File: src/rtl/step_decoder_pkg.sv
// Shared types and constants for the step decoder: FSM states, step classes, re-lock threshold.
package step_decoder_pkg;

  typedef enum logic [1:0] {
    ACQ    = 2'd0,
    LOCKED = 2'd1,
    FAULT  = 2'd2
  } state_t;

  typedef enum logic [1:0] {
    HOLD = 2'd0,
    UP   = 2'd1,
    DN   = 2'd2,
    BAD  = 2'd3
  } step_t;

  localparam int RELOCK_CNT = 2;

  // Wrapping 3-bit difference; 7->0 yields 1 and 0->7 yields 7 for free.
  function automatic logic [2:0] step_delta(input logic [2:0] prev, input logic [2:0] q);
    return q - prev;
  endfunction

endpackage

File: src/rtl/step_decoder_if.sv
// Counter-observation bundle: sampled count and clear in, step/position/status out.
interface step_decoder_if #(
  parameter int POS_W = 8
);
  logic [2:0]       q;
  logic             clr;
  logic             en;
  logic             down;
  logic [POS_W-1:0] pos;
  logic             locked;
  logic             err;
`ifdef STEP_DECODER_ERRCNT_EN
  logic [3:0]       err_cnt;

  modport master (output q, clr, input en, down, pos, locked, err, err_cnt);
  modport slave  (input q, clr, output en, down, pos, locked, err, err_cnt);
`else
  modport master (output q, clr, input en, down, pos, locked, err);
  modport slave  (input q, clr, output en, down, pos, locked, err);
`endif
endinterface

File: src/rtl/step_decoder_step_cls.sv
// Combinational classifier of one counter sample against the previous one.
module step_cls
  import step_decoder_pkg::*;
(
  input  logic [2:0] prev,
  input  logic [2:0] q,
  output step_t      cls
);

  logic [2:0] delta;

  assign delta = step_delta(prev, q);

  always_comb begin
    cls = BAD;
    case (delta)
      3'd0:    cls = HOLD;
      3'd1:    cls = UP;
      3'd7:    cls = DN;
      default: cls = BAD;
    endcase
  end

endmodule

File: src/rtl/step_decoder.sv
// Decodes single steps of an observed 3-bit counter into en/down pulses and a signed position; one cycle q->outputs.
// No backpressure: q is sampled every cycle. Optional STEP_DECODER_ERRCNT_EN adds a saturating fault counter.
module step_decoder
  import step_decoder_pkg::*;
#(
  parameter int POS_W = 8
) (
  input  logic         clk,
  input  logic         nrst,
  step_decoder_if.slave bus
);

  state_t           state, state_nxt;
  logic [2:0]       prev;
  logic [1:0]       quiet, quiet_nxt;
  step_t            cls;
  logic             step_up, step_dn, fault_entry;

  logic             en_r, down_r, locked_r, err_r;
  logic [POS_W-1:0] pos_r;

  step_cls u_step_cls (
    .prev (prev),
    .q    (bus.q),
    .cls  (cls)
  );

  always_ff @(posedge clk or negedge nrst) begin
    if (!nrst) begin
      state <= ACQ;
      prev  <= 3'd0;
      quiet <= 2'd0;
    end else begin
      state <= state_nxt;
      prev  <= bus.q;
      quiet <= quiet_nxt;
    end
  end

  always_comb begin
    state_nxt   = state;
    quiet_nxt   = quiet;
    step_up     = 1'b0;
    step_dn     = 1'b0;
    fault_entry = 1'b0;
    case (state)
      ACQ: begin
        state_nxt = LOCKED;
        quiet_nxt = 2'd0;
      end
      LOCKED: begin
        case (cls)
          UP: step_up = 1'b1;
          DN: step_dn = 1'b1;
          BAD: begin
            state_nxt   = FAULT;
            quiet_nxt   = 2'd0;
            fault_entry = 1'b1;
          end
          default: ;
        endcase
      end
      FAULT: begin
        // Any movement, even a legal single step, restarts the quiet run.
        if (cls == HOLD) begin
          if (quiet == 2'(RELOCK_CNT - 1)) begin
            state_nxt = LOCKED;
            quiet_nxt = 2'd0;
          end else begin
            quiet_nxt = quiet + 2'd1;
          end
        end else begin
          quiet_nxt = 2'd0;
        end
      end
      default: begin
        state_nxt = ACQ;
        quiet_nxt = 2'd0;
      end
    endcase
  end

  always_ff @(posedge clk or negedge nrst) begin
    if (!nrst) begin
      en_r     <= 1'b0;
      down_r   <= 1'b0;
      pos_r    <= '0;
      locked_r <= 1'b0;
      err_r    <= 1'b0;
    end else begin
      en_r     <= step_up | step_dn;
      locked_r <= (state_nxt == LOCKED);
      err_r    <= fault_entry;
      if (step_dn)
        down_r <= 1'b1;
      else if (step_up)
        down_r <= 1'b0;
      // clr wins over a coincident step; en/down still report the step.
      if (bus.clr)
        pos_r <= '0;
      else if (step_up)
        pos_r <= pos_r + POS_W'(1);
      else if (step_dn)
        pos_r <= pos_r - POS_W'(1);
    end
  end

  assign bus.en     = en_r;
  assign bus.down   = down_r;
  assign bus.pos    = pos_r;
  assign bus.locked = locked_r;
  assign bus.err    = err_r;

`ifdef STEP_DECODER_ERRCNT_EN
  logic [3:0] err_cnt_r;

  always_ff @(posedge clk or negedge nrst) begin
    if (!nrst)
      err_cnt_r <= 4'd0;
    else if (bus.clr)
      err_cnt_r <= 4'd0;
    else if (fault_entry && err_cnt_r != 4'd15)
      err_cnt_r <= err_cnt_r + 4'd1;
  end

  assign bus.err_cnt = err_cnt_r;
`endif

endmodule

File: src/flat_wrapper.sv
// flat-port wrapper written by rule: the top's interface ports become plain ports
module step_decoder_flat import step_decoder_pkg::*;
#(
  parameter int POS_W = 8
)
  (clk, nrst, bus_q, bus_clr, bus_en, bus_down, bus_pos, bus_locked, bus_err);
  step_decoder_if #(.POS_W(POS_W)) bus_i ();
  input  logic clk;
  input  logic nrst;
  input wire logic [$bits(bus_i.q)-1:0] bus_q;
  input wire logic [$bits(bus_i.clr)-1:0] bus_clr;
  output wire logic [$bits(bus_i.en)-1:0] bus_en;
  output wire logic [$bits(bus_i.down)-1:0] bus_down;
  output wire logic [$bits(bus_i.pos)-1:0] bus_pos;
  output wire logic [$bits(bus_i.locked)-1:0] bus_locked;
  output wire logic [$bits(bus_i.err)-1:0] bus_err;
  assign bus_i.q = bus_q;
  assign bus_i.clr = bus_clr;
  assign bus_en = bus_i.en;
  assign bus_down = bus_i.down;
  assign bus_pos = bus_i.pos;
  assign bus_locked = bus_i.locked;
  assign bus_err = bus_i.err;
  step_decoder #(.POS_W(POS_W)) u_core (.clk(clk), .nrst(nrst), .bus(bus_i));
endmodule
File: config.mk
export PLATFORM = ihp-sg13g2
export DESIGN_NAME = step_decoder_flat
export DESIGN_NICKNAME = d
export VERILOG_FILES = /design/src/rtl/step_decoder_pkg.sv /design/src/rtl/step_decoder_if.sv /design/src/rtl/step_decoder_step_cls.sv /design/src/rtl/step_decoder.sv /design/src/flat_wrapper.sv
export SDC_FILE = /design/constraint.sdc
export NUM_CORES = 1
export LEC_CHECK = 0
export BUFFER_PORTS_ARGS = -buffer_cell sg13g2_buf_1
export CELL_PAD_IN_SITES_DETAIL_PLACEMENT = 1
export CELL_PAD_IN_SITES_GLOBAL_PLACEMENT = 2
export CORE_MARGIN = 25
export CORE_UTILIZATION = 37
export CTS_CLUSTER_DIAMETER = 120
export DETAILED_ROUTE_END_ITERATION = 10
export HOLD_SLACK_MARGIN = 0.05
export PLACE_DENSITY_LB_ADDON = 0.1
export SYNTH_ARGS = -nofsm -noshare
export SYNTH_HDL_FRONTEND = slang
export SYNTH_SLANG_ARGS = --single-unit
export TNS_END_PERCENT = 50
File: constraint.sdc
create_clock -name clk -period 2.3 [get_ports clk]
set_clock_uncertainty 0.15 [all_clocks]
set_input_delay 0.46 -clock clk [delete_from_list [all_inputs] [get_ports clk]]
set_output_delay 0.46 -clock clk [all_outputs]
set_load 0.01 [all_outputs]
File: ihp-sg13g2_excerpts/config.mk
# Some lines of ihp-sg13g2/config.mk
# A value set with ?= is a default, which the design's own settings replace.
export DONT_USE_CELLS += \
sg13g2_lgcp_1 \
sg13g2_sighold \
sg13g2_slgcp_1 \
sg13g2_dfrbp_2
export IO_PLACER_V ?= Metal2
export IO_PLACER_H ?= Metal3
export CORE_MARGIN ?= 17.5
export PLACE_DENSITY ?= 0.65
export MIN_ROUTING_LAYER    ?= Metal2
export MAX_ROUTING_LAYER    ?= Metal5
File: ihp-sg13g2_excerpts/tech.lef
# Some lines of ihp-sg13g2/lef/sg13g2_tech.lef
LAYER Metal2
  TYPE ROUTING ;
  DIRECTION VERTICAL ;
  PITCH 0.48 ;
  WIDTH 0.20 ;
END Metal2
LAYER Metal3
  TYPE ROUTING ;
  DIRECTION HORIZONTAL ;
  PITCH 0.42 ;
  WIDTH 0.20 ;
END Metal3
LAYER Metal4
  TYPE ROUTING ;
  DIRECTION VERTICAL ;
  PITCH 0.48 ;
  WIDTH 0.20 ;
END Metal4
LAYER Metal5
  TYPE ROUTING ;
  DIRECTION HORIZONTAL ;
  PITCH 0.42 ;
  WIDTH 0.20 ;
END Metal5
# Some lines of ihp-sg13g2/lef/sg13g2_stdcell.lef
SITE CoreSite
  CLASS CORE ;
  SIZE 0.48 BY 3.78 ;
END CoreSite
File: ihp-sg13g2_excerpts/setRC.tcl
# Some lines of ihp-sg13g2/setRC.tcl
# kohm/um and pF/um, for estimates until the routed wires are extracted.
set_layer_rc -layer Metal2 -resistance 2.53519E-03 -capacitance 1.69121E-04
set_layer_rc -layer Metal3 -resistance 1.54329E-03 -capacitance 1.82832E-04
set_layer_rc -layer Metal4 -resistance 6.31424E-04 -capacitance 1.66454E-04
set_layer_rc -layer Metal5 -resistance 6.84051E-04 -capacitance 8.57431E-05
set_wire_rc -signal -resistance 2.07259E-03 -capacitance 1.73072E-04
set_wire_rc -clock -resistance 2.48603E-03 -capacitance 1.44812E-04
File: ihp-sg13g2_excerpts/cells.lib
/* An excerpt, not the whole library; the values are those that the flow read. It holds, for a
   selection of cell families, the type with the most total area after synthesis (run 1). Some cells
   of the worst setup path after layout (run 1) are included. Delay tables are given for some arcs
   of that path, cut to the rows and columns near its slews and loads. Of an arc's conditions, only
   those that set its delay on the path are kept. Everything else is left out. */
/* ihp-sg13g2/lib/sg13g2_stdcell_typ_1p20V_25C.lib */
library (sg13g2_stdcell_typ_1p20V_25C) {
  delay_model : table_lookup;
  capacitive_load_unit (1,pf);
  leakage_power_unit : "1pW";
  time_unit : "1ns";
  voltage_unit : "1V";
  nom_temperature : 25;
  nom_voltage : 1.2;
  operating_conditions (sg13g2_stdcell_typ_1p20V_25C) {
    process : 1;
    temperature : 25;
    voltage : 1.2;
  }
  lu_table_template (TIMING_DELAY_7x7ds1) {
    variable_1 : input_net_transition;
    variable_2 : total_output_net_capacitance;
  }
  cell (sg13g2_a21oi_1) {
    area : 9.072;
    cell_leakage_power : 114.477;
    pin (Y) {
      direction : "output";
      function : "!((A1*A2)+B1)";
      timing () {
        related_pin : "A2";
        timing_sense : negative_unate;
        timing_type : combinational;
        cell_fall (TIMING_DELAY_7x7ds1) {
          index_1 ("0.0186, 0.0966");
          index_2 ("0.001, 0.0234, 0.039");
          values ( \
            "0.0437264, 0.138243, 0.202253", \
            "0.0725252, 0.175583, 0.240124" \
          );
        }
      }
      timing () {
        related_pin : "B1";
        timing_sense : negative_unate;
        timing_type : combinational;
        when : "(A1 * !A2)";
        cell_fall (TIMING_DELAY_7x7ds1) {
          index_1 ("0.0186, 0.0966, 0.174");
          index_2 ("0.001, 0.0234, 0.039");
          values ( \
            "0.0222611, 0.0743531, 0.10908", \
            "0.0440485, 0.120523, 0.158282", \
            "0.0556424, 0.155019, 0.199287" \
          );
        }
      }
    }
    pin (A1) {
      direction : "input";
      capacitance : 0.00301392;
    }
    pin (A2) {
      direction : "input";
      capacitance : 0.00304949;
    }
    pin (B1) {
      direction : "input";
      capacitance : 0.00287829;
    }
  }
  cell (sg13g2_buf_1) {
    area : 7.2576;
    pin (X) {
      direction : "output";
      function : "A";
      timing () {
        related_pin : "A";
        timing_sense : positive_unate;
        timing_type : combinational;
        cell_rise (TIMING_DELAY_7x7ds1) {
          index_1 ("0.0186, 0.0966, 0.174, 0.3294");
          index_2 ("0.001, 0.0234, 0.039");
          values ( \
            "0.0497009, 0.115315, 0.158891", \
            "0.0829743, 0.149228, 0.192875", \
            "0.103788, 0.170779, 0.214343", \
            "0.132908, 0.202704, 0.246186" \
          );
        }
      }
    }
    pin (A) {
      direction : "input";
      capacitance : 0.00226339;
    }
  }
  cell (sg13g2_dfrbpq_1) {
    area : 48.9888;
    cell_leakage_power : 510.516;
    pin (Q) {
      direction : "output";
      function : "IQ";
    }
    pin (CLK) {
      direction : "input";
      capacitance : 0.00276968;
    }
    pin (D) {
      direction : "input";
      capacitance : 0.00141962;
    }
    pin (RESET_B) {
      direction : "input";
      capacitance : 0.00508666;
    }
    ff (IQ,IQN) {
      clear : "RESET_B'";
      clocked_on : "CLK";
      next_state : "D";
    }
  }
  cell (sg13g2_mux2_1) {
    area : 18.144;
    cell_leakage_power : 246.339;
    pin (X) {
      direction : "output";
      function : "(!S*A0)+(S*A1)";
      timing () {
        related_pin : "S";
        timing_sense : negative_unate;
        timing_type : combinational;
        when : "(A0 * !A1)";
        cell_rise (TIMING_DELAY_7x7ds1) {
          index_1 ("0.0186, 0.0966, 0.174");
          index_2 ("0.001, 0.0234, 0.039");
          values ( \
            "0.115562, 0.184804, 0.228487", \
            "0.148863, 0.218209, 0.261906", \
            "0.169573, 0.238893, 0.282511" \
          );
        }
      }
    }
    pin (A0) {
      direction : "input";
      capacitance : 0.00278055;
    }
    pin (A1) {
      direction : "input";
      capacitance : 0.00288461;
    }
    pin (S) {
      direction : "input";
      capacitance : 0.00505031;
    }
  }
  cell (sg13g2_nand2b_1) {
    area : 9.072;
    pin (Y) {
      direction : "output";
      function : "!(!A_N*B)";
      timing () {
        related_pin : "A_N";
        timing_sense : positive_unate;
        timing_type : combinational;
        cell_rise (TIMING_DELAY_7x7ds1) {
          index_1 ("0.0966, 0.174");
          index_2 ("0.001, 0.0234");
          values ( \
            "0.0854411, 0.151485", \
            "0.106475, 0.173123" \
          );
        }
      }
    }
    pin (A_N) {
      direction : "input";
      capacitance : 0.00224218;
    }
    pin (B) {
      direction : "input";
      capacitance : 0.00302537;
    }
  }
  cell (sg13g2_nor2b_1) {
    area : 9.072;
    cell_leakage_power : 130.258;
    pin (Y) {
      direction : "output";
      function : "!(A+!B_N)";
    }
    pin (A) {
      direction : "input";
      capacitance : 0.00292348;
    }
    pin (B_N) {
      direction : "input";
      capacitance : 0.00226593;
    }
  }
  cell (sg13g2_o21ai_1) {
    area : 9.072;
    pin (Y) {
      direction : "output";
      function : "!((A1+A2)*B1)";
      timing () {
        related_pin : "A2";
        timing_sense : negative_unate;
        timing_type : combinational;
        cell_rise (TIMING_DELAY_7x7ds1) {
          index_1 ("0.0186, 0.0966");
          index_2 ("0.0234, 0.039");
          values ( \
            "0.216364, 0.323736", \
            "0.251992, 0.359716" \
          );
        }
      }
    }
    pin (A1) {
      direction : "input";
      capacitance : 0.00337155;
    }
    pin (A2) {
      direction : "input";
      capacitance : 0.0033406;
    }
    pin (B1) {
      direction : "input";
      capacitance : 0.00320963;
    }
  }
  cell (sg13g2_xor2_1) {
    area : 14.5152;
    pin (X) {
      direction : "output";
      function : "(A^B)";
      timing () {
        related_pin : "A";
        timing_sense : positive_unate;
        timing_type : combinational;
        when : "!B";
        cell_rise (TIMING_DELAY_7x7ds1) {
          index_1 ("0.0186, 0.0966");
          index_2 ("0.001, 0.0234");
          values ( \
            "0.0718354, 0.20564", \
            "0.108702, 0.241829" \
          );
        }
      }
    }
    pin (A) {
      direction : "input";
      capacitance : 0.00574527;
    }
    pin (B) {
      direction : "input";
      capacitance : 0.00513561;
    }
  }
}
# Word-level counts from Yosys, hierarchy flattened
# Index checks and enable logic that the tools add are counted.
classes:
  n_reduce_logical: 5
  addsub: 4
  n_mux: 20
  bitwise_logic: 1
  eq_ne: 10
op_table:
  columns: ["operator", "count"]
  rows:
  - ["$mux 8", 3]
  - ["$mux 2", 6]
  - ["$pmux 2 s3", 2]
  - ["$add 8x1->8 const B", 1]
  - ["$eq 2x1->1 const B", 4]
  - ["$mux 1", 8]
  - ["$sub 8x1->8 const B", 1]
  - ["$eq 2x2->1 const B", 3]
  - ["$logic_not 2->1", 2]
  - ["$pmux 2 s2", 1]
  - ["$eq 3x1->1 const B", 1]
  - ["$eq 3x3->1 const B", 1]
  - ["$logic_not 3->1", 1]
  - ["$reduce_bool 3->1", 1]
  - ["$sub 3x3->3", 1]
  - ["$add 2x1->2 const B", 1]
  - ["$ne 2x1->1 const B", 1]
  - ["$reduce_bool 2->1", 1]
  - ["$or 1x1->1", 1]
word_totals:
  reg_bits: 19
  inputBits: 6

# Logic depth before layout (Yosys ltp)
# Gate-level depths: netlist (run 1).
logic_depth:
  depth_word: 9
  mapped_depth: 7
  ltp_nobuf: 6

# Hierarchy
# Synthesis (run 1) repeated with hierarchy kept, for this count alone.
hier_totals:
  cells_unflattened: 120
  hier_area_um2: 1994.0
by_module_without_submodules:
  columns: ["mod", "cells_per_inst", "area_each_um2", "instances", "seq_area_each_um2"]
  rows:
  - ["step_decoder", 110, 1861.5, 1, 881.8]
  - ["step_cls", 10, 132.5, 1, 0.0]

# Least setup slack after synthesis (run 1)
# No wires, ideal clock.
synth_path:
  kind: "in2reg"
  from: "input port bus_q[2]"
  to: "register u_core.pos_r[7], in the netlist u_core.bus.pos[7]"
  cell_stages: 7
  setup_ns: 0.122
  t_arrival_ns: 1.614
  path_slack_ns: 0.414
  n_path_buf: 1
  cell_sequence: "xor2_1 > mux2_2 > a21o_1 > buf_8 > or3_2 > a21oi_1 > mux2_1"
synth_via:
  elab_chain_cells: 8
  word_cells_on_any_way: 14
synth_lines:
  columns: ["item", "line_no", "text"]
  rows:
  - ["start: declaration", "flat_wrapper.sv:10", "input wire logic [$bits(bus_i.q)-1:0] bus_q;"]
  - ["$sub 3x3->3 *", "step_decoder_pkg.sv:21", "return q - prev;"]
  - ["$eq 3x3->1 (tied with other cells)", "step_decoder_step_cls.sv:16", "case (delta)"]
  - ["$pmux 2 s3 *", "step_decoder_step_cls.sv:16", null]
  - ["$eq 2x1->1", "step_decoder.sv:52", "case (cls)"]
  - ["$mux 1", "step_decoder.sv:52", null]
  - ["$mux 1", "step_decoder.sv:46", "case (state)"]
  - ["$mux 8", "step_decoder.sv:101", "else if (step_up)"]
  - ["$mux 8", "step_decoder.sv:99", "if (bus.clr)"]
  - ["end signal: assignment", "step_decoder.sv:102", "pos_r <= pos_r + POS_W'(1);"]
  - ["end signal: assignment", "step_decoder.sv:104", "pos_r <= pos_r - POS_W'(1);"]
  - ["end: declaration", "step_decoder.sv:20", "logic [POS_W-1:0] pos_r;"]
# Every way passes the cells marked *; elsewhere a longest branch is shown, timed or not.
# A chain may end at the register's enable or synchronous reset.

# Worst setup path after layout (run 1)
# Same ends and word-level chain as after synthesis.

# Cells and area after synthesis (run 1), for the excerpt's cell types
synth_cells_by_type:
  columns: ["cell", "count", "total_area_um2"]
  rows:
  - ["dfrbpq_1", 18, 881.8]
  - ["mux2_1", 6, 108.9]
  - ["nor2b_1", 11, 99.8]
  - ["a21oi_1", 9, 81.6]
  - ["o21ai_1", 7, 63.5]
  - ["nand2b_1", 5, 45.4]
  - ["xor2_1", 2, 29.0]
  - ["buf_1", 1, 7.3]
  - ["other types (19)", 59, 618.6]
  - ["all cells", 118, 1935.9]

# Worst setup path after layout (run 1), arc by arc
# With extracted wires. A load is pins plus wire; the timer also models wire resistance, so a delay can differ from the table's value at that load.
layout_path_start:
  kind: "in2reg"
  input_arrival_ns: 0.4600
layout_arcs:
  columns: ["cell", "arc", "edge_in_out", "input_wire_delay_ns", "in_slew_ns", "fanout", "output_load_pF", "arc_delay_ns", "t_out_ns"]
  rows:
  - ["buf_1", "A->X", "rise->rise", 0.0000, 0.0001, 2, 0.0088, 0.0646, 0.5247]
  - ["xor2_1", "A->X", "rise->rise", 0.0001, 0.0439, 3, 0.0119, 0.1487, 0.6734]
  - ["buf_1", "A->X", "rise->rise", 0.0000, 0.1263, 8, 0.0386, 0.1998, 0.8733]
  - ["nand2b_1", "A_N->Y", "rise->rise", 0.0005, 0.1628, 1, 0.0045, 0.1138, 0.9876]
  - ["a21oi_1", "A2->Y", "rise->fall", 0.0000, 0.0434, 1, 0.0045, 0.0682, 1.0558]
  - ["o21ai_1", "A2->Y", "fall->rise", 0.0000, 0.0508, 6, 0.0243, 0.2374, 1.2932]
  - ["buf_1", "A->X", "rise->rise", 0.0002, 0.2646, 5, 0.0247, 0.1927, 1.4861]
  - ["a21oi_1", "B1->Y", "rise->fall", 0.0004, 0.1081, 1, 0.0061, 0.0640, 1.5506]
  - ["mux2_1", "S->X", "fall->rise", 0.0001, 0.0570, 1, 0.0023, 0.1358, 1.6865]
layout_path_end:
  t_arrival_ns: 1.6865
  t_required_ns: 2.2193
  path_slack_ns: 0.5328

==> results.cfg, run 1 <==
[flow_run]
maxCapViolCount = 0

[critical_path]
startpoint_type = input port
critical_path_arrival_ps = 1690
critPathMaxFanout = 8
cells_along_the_critical_path = buf_1 -> xor2_1 -> buf_1 -> nand2b_1 -> a21oi_1 -> o21ai_1 -> buf_1 -> a21oi_1 -> mux2_1
setup.reg_to_reg.worst_slack_ps = 670
reg2reg_from = u_core.prev[1]
r2r_end = u_core.bus.pos[7]
slowest_delay_ps = 240
r2r_cells = 7
worst-setup-path-type = input port to flop
cpMostUsedCell = sg13g2_buf_1
worst-endpoint-required_ps = 2220
timing.critical_path.to_type = flop
worst_path_max_delay_cell = sg13g2_o21ai_1

[global_routing]
grt_first_pass_wirelength_mm = 5.65
maximum_number_of_pins_on_one_net_before_global_route_repair = 9
grt_pass1_vias = 924
grt_overflow = 0
grt_antenna_before_repair = 0
groute.usage.overall_pct = 3.53

[placement]
detailed_place_hpwl_mm = 2.78
place_congestion = 0.469
portBuffers = 17

[run_status]
outcome = finished, final reports clean

[logic_synthesis]
synth_cell_types = 27
post_synth_instance_area_mm2 = 0.00194
mapped_avg_cell_area_um2 = 16.4
seq_area_frac_synth_pct = 45.6
synth_seq_cells = 18
synth_top_flop_cell = sg13g2_dfrbpq_1
synthesis.nets = 124
ys.warnings.count = 1
synth_cells = 118

[timing]
finalMaxSlewViolations = 0
slew_worst_pin_ps = 297
timing.final.crit_period_ps = 1770
drv_fanout = 0
max_freq_ghz = 0.566
timing.slew.headroom_pct = 88.2
hold_viol = 0
final.setup.tns_ps = 0
timing.final.setup_violations = 0
rsz_0062_raised_after_global_routing = no
fin_crit_sh_pct = 76.8

[detailed_routing]
via_count = 869
drt_drc = 0
route.final.wire_length_mm = 3.46
drt_pre_antenna_iters = 4
drt.antenna.violating_nets = 0
dr.first_iter.drc_count = 53
wl_per_cell_um = 23.7
drt_via_density = 5.95

[clocking]
ctsRootBufferMaster = sg13g2_buf_4
cts_num_sinks = 18
cts_setup_buffers = 0
cts_max_level = 2
clkTransAtPathRegs_ps = 40
tritoncts = built
number_of_buffers_created_by_cts = 5
worstSkewPairLatency_ps = 190
cts_resized = 0
maximum_buffer_depth_of_the_clock_tree = 2
cts_hold_buffers = 0

[finish]
postLayoutCoreUtil_pct = 44.1
final_cell_mix = sg13g2_buf_1 (24), sg13g2_dfrbpq_1 (18), sg13g2_nor2b_1 (11)
final_common_cell = sg13g2_buf_1
insertedDiodeCount = 0
final_net_count = 152
drive_gt1_share_pct = 8.22
areaGrowthSynthToFinish_pct = 11.0

[pwr]
power_per_cell_area_mw_per_mm2 = 426
cellLeakagePower_nw = 164
max-vdd-ir-drop_uv = 3060

[floorplanning]
die_area_mm2 = 0.0150
io_pins = 18
placeableCoreArea_mm2 = 0.00487
standard_cell_rows = 18
die_width_um = 122
initial_cell_density_of_the_core_pct = 39.8
chipHeight_um = 122
n_tap_cell = 0

[min_path]
whs_path_depth = 1
timing.hold.worst_endpoint = u_core.quiet[1]
hp-class = flop to flop
hold_path_startpoint = u_core.quiet[1]
[cells by family after synthesis]
| group | after synthesis | share of synthesized area [%] |
|---|---|---|
| AND/OR/NAND/NOR | 55 | 26.5 |
| multiplexers | 10 | 9.75 |
| XOR/XNOR | 3 | 2.25 |
| flip-flops | 18 | 45.6 |
| AO/OA/AOI/OAI | 23 | 11.9 |
| buffers and inverters | 9 | 4.03 |
[registers in the layout, summed over array words and instances (netlist names)]
register / cells
u_core.prev: 3
u_core.bus.locked: 1
u_core.bus.err: 1
u_core.quiet: 2
u_core.bus.pos: 8
u_core.state: 1
u_core.bus.en: 1
u_core.bus.down: 1
[Yosys cell counts, types with 2 or more instances]
cell type        count  area, µm²
sg13g2_nor2b_1      11       99.8
sg13g2_mux2_2        4       79.8
sg13g2_mux2_1        6        109
sg13g2_a21o_1        3       38.1
sg13g2_a21oi_1       9       81.6
sg13g2_inv_1         6       32.7
sg13g2_nand2b_1      5       45.4
sg13g2_a22oi_1       3       32.5
sg13g2_nand3_1       5       45.4
sg13g2_dfrbpq_1     18        882
sg13g2_nand4_1       2       21.8
sg13g2_nor4_1        3       32.7
sg13g2_nor2b_2       2       25.4
sg13g2_nor2_1       10       72.6
sg13g2_nand3b_1      4       50.8
sg13g2_xor2_1        2       29.0
sg13g2_o21ai_1       7       63.5
sg13g2_nand2_1       7       50.8
sg13g2_and2_1        3       27.2
[layout make-up]
cell class	count	area, µm²
multi-input cells	91	976
fillers	353	2720
inverters	6	32.7
clock buffers	5	72.6
repair buffers	24	174
flip-flops and latches	18	882
clock inverters	2	10.9
[power breakdown]
part,switching [mW],internal (mW)
clock,0.0766,0.0825
combinational,0.108,0.105
sequential,0.0367,0.505
[through the flow]
step           instances  instance area, µm²  hold slack (ps)  power (mW)  setup slack [ps]
3_3_place_gp         139                2060              120       0.762               347
4_1_cts              146                2150              131       0.925               510
6_report             146                2150              125       0.914               533
2_1_floorplan        118                1940              103       0.698               414
5_1_grt              146                2150              143       0.972               382
3_5_place_dp         139                2060              121       0.767               315
[worst max-delay path: cells and delay by family]
kind,cells,cell delay (ps)
muxes,1,140
and+or+nand+nor,1,110
xor gates and xnor gates,1,150
AOI/OAI and AO/OA,3,370
buffers and inverters,3,450
[per-layer routing]
| layer | up-vias | global-route usage [%] | wire length (µm) |
|---|---|---|---|
| Metal5 | - | 0 | 0 |
| Metal4 | 0 | 0 | 6 |
| Metal3 | 2 | 5.86 | 1670 |
| Metal2 | 387 | 8.56 | 1780 |
| Metal1 | 480 | - | - |
[worst max path at each step]
stage | from | endpoint | slack (ps) | depth (start not counted)
CTS | bus_q[2] | u_core.bus.pos[7] | 510 | 9
global placement | bus_q[2] | u_core.bus.pos[7] | 350 | 9
finish | bus_q[2] | u_core.bus.pos[7] | 530 | 9
floorplan | bus_q[2] | u_core.bus.pos[7] | 410 | 7
detailed placement | bus_q[2] | u_core.bus.pos[7] | 320 | 9
global route | bus_q[2] | u_core.bus.pos[7] | 380 | 9
Note: power is estimated with default switching activity, not from simulation.
==> inputs of run 2 (changes only) <==
--- a/config.mk
+++ b/config.mk
@@ -5,11 +5,12 @@
 export SDC_FILE = /design/constraint.sdc
 export NUM_CORES = 1
 export LEC_CHECK = 0
+export ABC_AREA = 1
 export BUFFER_PORTS_ARGS = -buffer_cell sg13g2_buf_1
 export CELL_PAD_IN_SITES_DETAIL_PLACEMENT = 1
 export CELL_PAD_IN_SITES_GLOBAL_PLACEMENT = 2
 export CORE_MARGIN = 25
-export CORE_UTILIZATION = 37
+export CORE_UTILIZATION = 35
 export CTS_CLUSTER_DIAMETER = 120
 export DETAILED_ROUTE_END_ITERATION = 10
 export HOLD_SLACK_MARGIN = 0.05
==> constraint.sdc (replaced) <==
create_clock -name clk -period 1.71 [get_ports clk]
set_clock_uncertainty 0.15 [all_clocks]
set_input_delay 0.342 -clock clk [delete_from_list [all_inputs] [get_ports clk]]
set_output_delay 0.342 -clock clk [all_outputs]
set_load 0.01 [all_outputs]
==> results.cfg, run 2 <==
[floorplanning]
initial_cell_density_of_the_core_pct = 37.8
standard_cell_rows = 18
die_width_um = 123
placeableCoreArea_mm2 = 0.00493
io_pins = 18
n_tap_cell = 0
die_area_mm2 = 0.0151
chipHeight_um = 123

[critical_path]
critical_path_arrival_ps = 1680
worst_path_max_delay_cell = sg13g2_xnor2_1
worst-setup-path-type = input port to flop
slowest_delay_ps = 130
startpoint_type = input port
worst-endpoint-required_ps = 1620
critPathMaxFanout = 6
r2r_end = u_core.bus.pos[6]
setup.reg_to_reg.worst_slack_ps = -40
reg2reg_from = u_core.prev[1]
r2r_cells = 14
cells_along_the_critical_path = buf_16 -> xnor2_1 -> xnor2_1 -> nor2b_2 -> nand3_1 -> buf_8 -> xnor2_1 -> nand2_2 -> nand2_2 -> nand2_2 -> nand3_1 -> nand3b_1 -> nand3_1 -> nand2_1 -> o21ai_1
timing.critical_path.to_type = flop

[clocking]
ctsRootBufferMaster = sg13g2_buf_4
worstSkewPairLatency_ps = 190
cts_num_sinks = 18
tritoncts = built
cts_hold_buffers = 0
cts_max_level = 2
maximum_buffer_depth_of_the_clock_tree = 2
number_of_buffers_created_by_cts = 5
clkTransAtPathRegs_ps = 40

[pwr]
max-vdd-ir-drop_uv = 3330
power.share.combinational_pct = 36.2
power.switching_fraction_pct = 30.2
cellInternalPower_mw = 1.05
power.clock.fraction_pct = 14.4
power_per_cell_area_mw_per_mm2 = 591
cellLeakagePower_nw = 140
net-switching-power_mw = 0.453
seq_power_share_pct = 49.3

[logic_synthesis]
synth_top_area_share_pct = 47.3
synth_top_flop_cell = sg13g2_dfrbpq_1
synth_seq_cells = 18
ys_top_cells_by_count = sg13g2_inv_1 (20), sg13g2_dfrbpq_1 (18), sg13g2_nand2_1 (17)
synth_cell_types = 24
mapped_avg_cell_area_um2 = 14.6
seq_area_frac_synth_pct = 47.3
post_synth_instance_area_mm2 = 0.00187
synth.largest_area_cell = sg13g2_dfrbpq_1
synth.top_cells.by_area = sg13g2_dfrbpq_1 (47%), sg13g2_o21ai_1 (6.8%), sg13g2_nand2_1 (6.6%)
synthesis.nets = 134
ys.warnings.count = 1
yosys.cell_count.top_type = sg13g2_inv_1
synth_cells = 128

[min_path]
timing.hold.worst_endpoint = u_core.prev[1]
whs_path_depth = 1
hold_path_startpoint = bus_q[1]
hp-class = input port to flop

[placement]
place_congestion = 0.486
place.detailed.instances = 176
detailed_place_hpwl_mm = 3.14
portBuffers = 17
dp_slack_ps = -266

[finish]
postLayoutCoreUtil_pct = 51.5
final_common_cell = sg13g2_buf_1
fin_cells = 201
final_net_count = 207
drive_gt1_share_pct = 17.4
max_ffs_per_register = 8
areaGrowthSynthToFinish_pct = 36.1
final_cell_mix = sg13g2_buf_1 (63), sg13g2_inv_1 (20), sg13g2_dfrbpq_1 (17)
insertedDiodeCount = 0

[detailed_routing]
drt_via_density = 5.22
via_count = 1049
drt.antenna.violating_nets = 0
drt_pre_antenna_iters = 4
dr.first_iter.drc_count = 38
wl_per_cell_um = 20.9
route.final.wire_length_mm = 4.20
drt_drc = 0

[global_routing]
grt_overflow = 0
maximum_number_of_pins_on_one_net_before_global_route_repair = 9
groute.usage.overall_pct = 4.11
grt_pass1_vias = 1137
grt_first_pass_wirelength_mm = 7.01
grt_antenna_before_repair = 0

[timing]
final.setup.tns_ps = -98.6
max_freq_ghz = 0.567
drv_fanout = 0
slew_worst_pin_ps = 228
timing.final.setup_violations = 3
timing.slew.headroom_pct = 90.9
rsz_0062_raised_after_global_routing = yes
timing.final.crit_period_ps = 1760
hold_viol = 0
fin_crit_sh_pct = 103
finalMaxSlewViolations = 0
setup_slack_ps = -52.3

[flow_run]
maxCapViolCount = 0

[run_status]
outcome = finished, violations left
violations = setup timing
## run 2: critical path, delay by kind of cell
| family | cells | cell delay [ps] |
|---|---|---|
| AND/OR/NAND/NOR | 9 | 740 |
| XOR/XNOR | 3 | 350 |
| buffers and inverters | 2 | 170 |
| AO/OA/AOI/OAI | 1 | 80 |
## run 2: how the worst max path moves through the flow
| stage | start | endpoint | cells after the start |
|---|---|---|---|
| 6_report | bus_q[1] | u_core.bus.pos[6] | 15 |
| 5_1_grt | u_core.prev[1] | u_core.bus.pos[6] | 15 |
| 4_1_cts | bus_q[1] | u_core.bus.pos[6] | 16 |
| 3_5_place_dp | bus_q[1] | u_core.bus.pos[5] | 16 |
| 3_3_place_gp | bus_q[0] | u_core.bus.pos[5] | 17 |
| 2_1_floorplan | bus_q[1] | u_core.bus.pos[5] | 15 |
## run 2: metrics by stage
stage               hold slack [ps]  area, µm²  total power, mW
finish                         92.8       2540             1.50
CTS                            85.9       2520             1.50
detailed placement              120       2210             1.22
global route                   73.0       2540             1.61
floorplan                      96.7       1870             1.03
global placement                109       2210             1.20
## run 2: power groups by stage
stage	combinational (mW)	clock (mW)	sequential, mW
after CTS	0.539	0.224	0.741
after global routing	0.615	0.246	0.749
after detailed placement	0.471	0	0.748
after floorplan	0.279	0	0.756
final	0.544	0.217	0.740
after global placement	0.457	0	0.742
## run 2: per-layer routing
| layer | vias up | global-route usage [%] | wire [µm] |
|---|---|---|---|
| Metal5 | - | 0 | 0 |
| Metal4 | 0 | 0 | 12 |
| Metal3 | 4 | 6.98 | 1950 |
| Metal2 | 473 | 9.74 | 2240 |
| Metal1 | 572 | - | - |
## run 2: cell type report
| type | instances | area [µm²] |
|---|---|---|
| flip-flops and latches | 18 | 884 |
| clock inverters | 2 | 10.9 |
| inverters | 22 | 127 |
| repair buffers | 68 | 568 |
| clock buffers | 5 | 72.6 |
| multi-input cells | 86 | 876 |
| fillers | 374 | 2390 |
## run 2: cells by family (layout without fill, tap and decap cells)
family / count (synthesis) / count (layout) / synth area share (%)
compound gates: 24 / 24 / 12.0
xor+xnor: 9 / 9 / 7.00
buf+inv: 24 / 97 / 8.66
flops: 18 / 18 / 47.3
simple gates: 53 / 53 / 25.1
## run 2: repair_timing
action,in CTS,in global routing
setup buffers,20,5
pin swaps,9,12
gates resized for setup,12,11
endpoints found under the setup margin,3,13
==> inputs of run 3 (changes only) <==
--- a/config.mk
+++ b/config.mk
@@ -6,7 +6,7 @@
 export NUM_CORES = 1
 export LEC_CHECK = 0
 export ABC_AREA = 1
-export BUFFER_PORTS_ARGS = -buffer_cell sg13g2_buf_1
+export BUFFER_PORTS_ARGS = -buffer_cell sg13g2_buf_4
 export CELL_PAD_IN_SITES_DETAIL_PLACEMENT = 1
 export CELL_PAD_IN_SITES_GLOBAL_PLACEMENT = 2
 export CORE_MARGIN = 25
==> results.cfg, run 3 (synthesis gave the netlist of run 2 again) <==
[run_status]
outcome = finished, violations left
violations = setup timing

[placement]
detailed_place_hpwl_mm = 2.94
place_congestion = 0.493
place.detailed.instances = 173
portBuffers = 17

[critical_path]
slowest_delay_ps = 130
worst-endpoint-required_ps = 1620
worst-setup-path-type = input port to flop
critPathBufInv = 2
worst_path_max_delay_cell = sg13g2_xnor2_1
cpLargestDelayFamily = simple AND/OR/NAND/NOR gates
critPathMaxFanout = 5
startpoint_type = input port
cells_along_the_critical_path = buf_16 -> xnor2_1 -> xnor2_1 -> nor2b_2 -> nand3_1 -> buf_4 -> nor2b_2 -> o21ai_1 -> nand2_2 -> nand2_2 -> nand2_2 -> nand3_1 -> and2_2 -> a21oi_2 -> o21ai_1 -> o21ai_1
critical_path_arrival_ps = 1650
timing.critical_path.to_type = flop

[timing]
setup_slack_ps = -23.7
timing.final.crit_period_ps = 1730
hold_viol = 0
rsz_0062_raised_after_global_routing = yes
finalMaxSlewViolations = 0
max_freq_ghz = 0.577
final.setup.tns_ps = -126
timing.slew.headroom_pct = 90.0
timing.final.setup_violations = 7
drv_fanout = 0
fin_crit_sh_pct = 101
slew_worst_pin_ps = 251

[clocking]
worstSkewPairLatency_ps = 190
ctsRootBufferMaster = sg13g2_buf_4
tritoncts = built
cts_max_level = 2
number_of_buffers_created_by_cts = 5
maximum_buffer_depth_of_the_clock_tree = 2
cts_num_sinks = 18
cts_hold_buffers = 0
clkTransAtPathRegs_ps = 40

[floorplanning]
n_tap_cell = 0
io_pins = 18
die_area_mm2 = 0.0151
die_width_um = 123
chipHeight_um = 123
initial_cell_density_of_the_core_pct = 37.8
standard_cell_rows = 18
placeableCoreArea_mm2 = 0.00493

[detailed_routing]
drt_drc = 0
dr.first_iter.drc_count = 30
drt.antenna.violating_nets = 0
via_count = 1049
drt_via_density = 5.14
route.final.wire_length_mm = 4.02
drt_pre_antenna_iters = 4
wl_per_cell_um = 19.7

[global_routing]
grt_first_pass_wirelength_mm = 6.77
gr-usage-metal3_pct = 6.75
global_route.usage.metal4_pct = 0
grt_pass1_vias = 1142
groute.usage.overall_pct = 3.98
grt.metal2_usage_pct = 9.44
grt_antenna_before_repair = 0
maximum_number_of_pins_on_one_net_before_global_route_repair = 9
gr-max-usage-layer = Metal2
grt_overflow = 0

[finish]
fin_cells = 204
max_ffs_per_register = 8
final_common_cell = sg13g2_buf_1
filler_cell_count = 371
drive_gt1_share_pct = 20.6
areaGrowthSynthToFinish_pct = 40.4
insertedDiodeCount = 0
final_net_count = 210
final_cell_mix = sg13g2_buf_1 (52), sg13g2_buf_4 (22), sg13g2_inv_1 (21)

[pwr]
totalPowerFinal_mw = 1.57
max-vdd-ir-drop_uv = 4890
cellLeakagePower_nw = 136
power_per_cell_area_mw_per_mm2 = 601

[min_path]
hp-class = input port to flop

[flow_run]
maxCapViolCount = 0
## run 3: cell types whose count changed in the layout (fill, tap and decap cells not counted), sizes merged
cell	delta
buf	+3
## run 3: stage by stage
stage               worst slack, ps  hold WS, ps  util (%)  cell area (µm²)
CTS                           -8.55         86.5      52.2             2570
floorplan                      5.43         96.7         -             1870
global placement               -193          109      46.6             2300
detailed placement             -259          125      46.6             2300
finish                        -23.7         91.1      53.1             2620
global route                   -211         73.3      53.1             2620
## run 3: repair_timing
item | 4_1_cts | 5_1_grt
endpoints found under the setup margin | 3 | 8
setup buffers | 20 | 7
gates resized for setup | 6 | 5
pin swaps | 6 | 4
## run 3: worst paths after layout
kind | from | to | slack (ps) | cells after the start
worst max-delay path | bus_q[1] | u_core.bus.pos[5] | -20 | 16
worst min-delay path | bus_q[1] | u_core.prev[1] | 90 | 1
worst max register to register | u_core.prev[1] | u_core.bus.pos[2] | -10 | 14
worst min register to register | u_core.quiet[1] | u_core.quiet[1] | 130 | 2
max in group asynchronous | nrst | u_core.bus.en | 920 | 2
min in group asynchronous | nrst | u_core.bus.pos[0] | 180 | 1
## run 3: power by group
group | switching (mW) | total (mW) | internal [mW]
sequential | 0.0436 | 0.742 | 0.698
combinational | 0.303 | 0.614 | 0.311
clock | 0.107 | 0.218 | 0.111
## run 3: routing by layer
layer   routed length [µm]  vias up
Metal5                   0        -
Metal4                   7        0
Metal3                1880        4
Metal2                2140      471
Metal1                   -      574
## run 3: final cells by class
cell class	count	area (µm²)	area share, %
Sequential cell	18	884	33.7
Multi-Input combinational cell	86	847	32.4
Timing Repair Buffer	71	679	25.9
Inverter	22	125	4.78
Clock buffer	5	72.6	2.77
Clock inverter	2	10.9	0.416
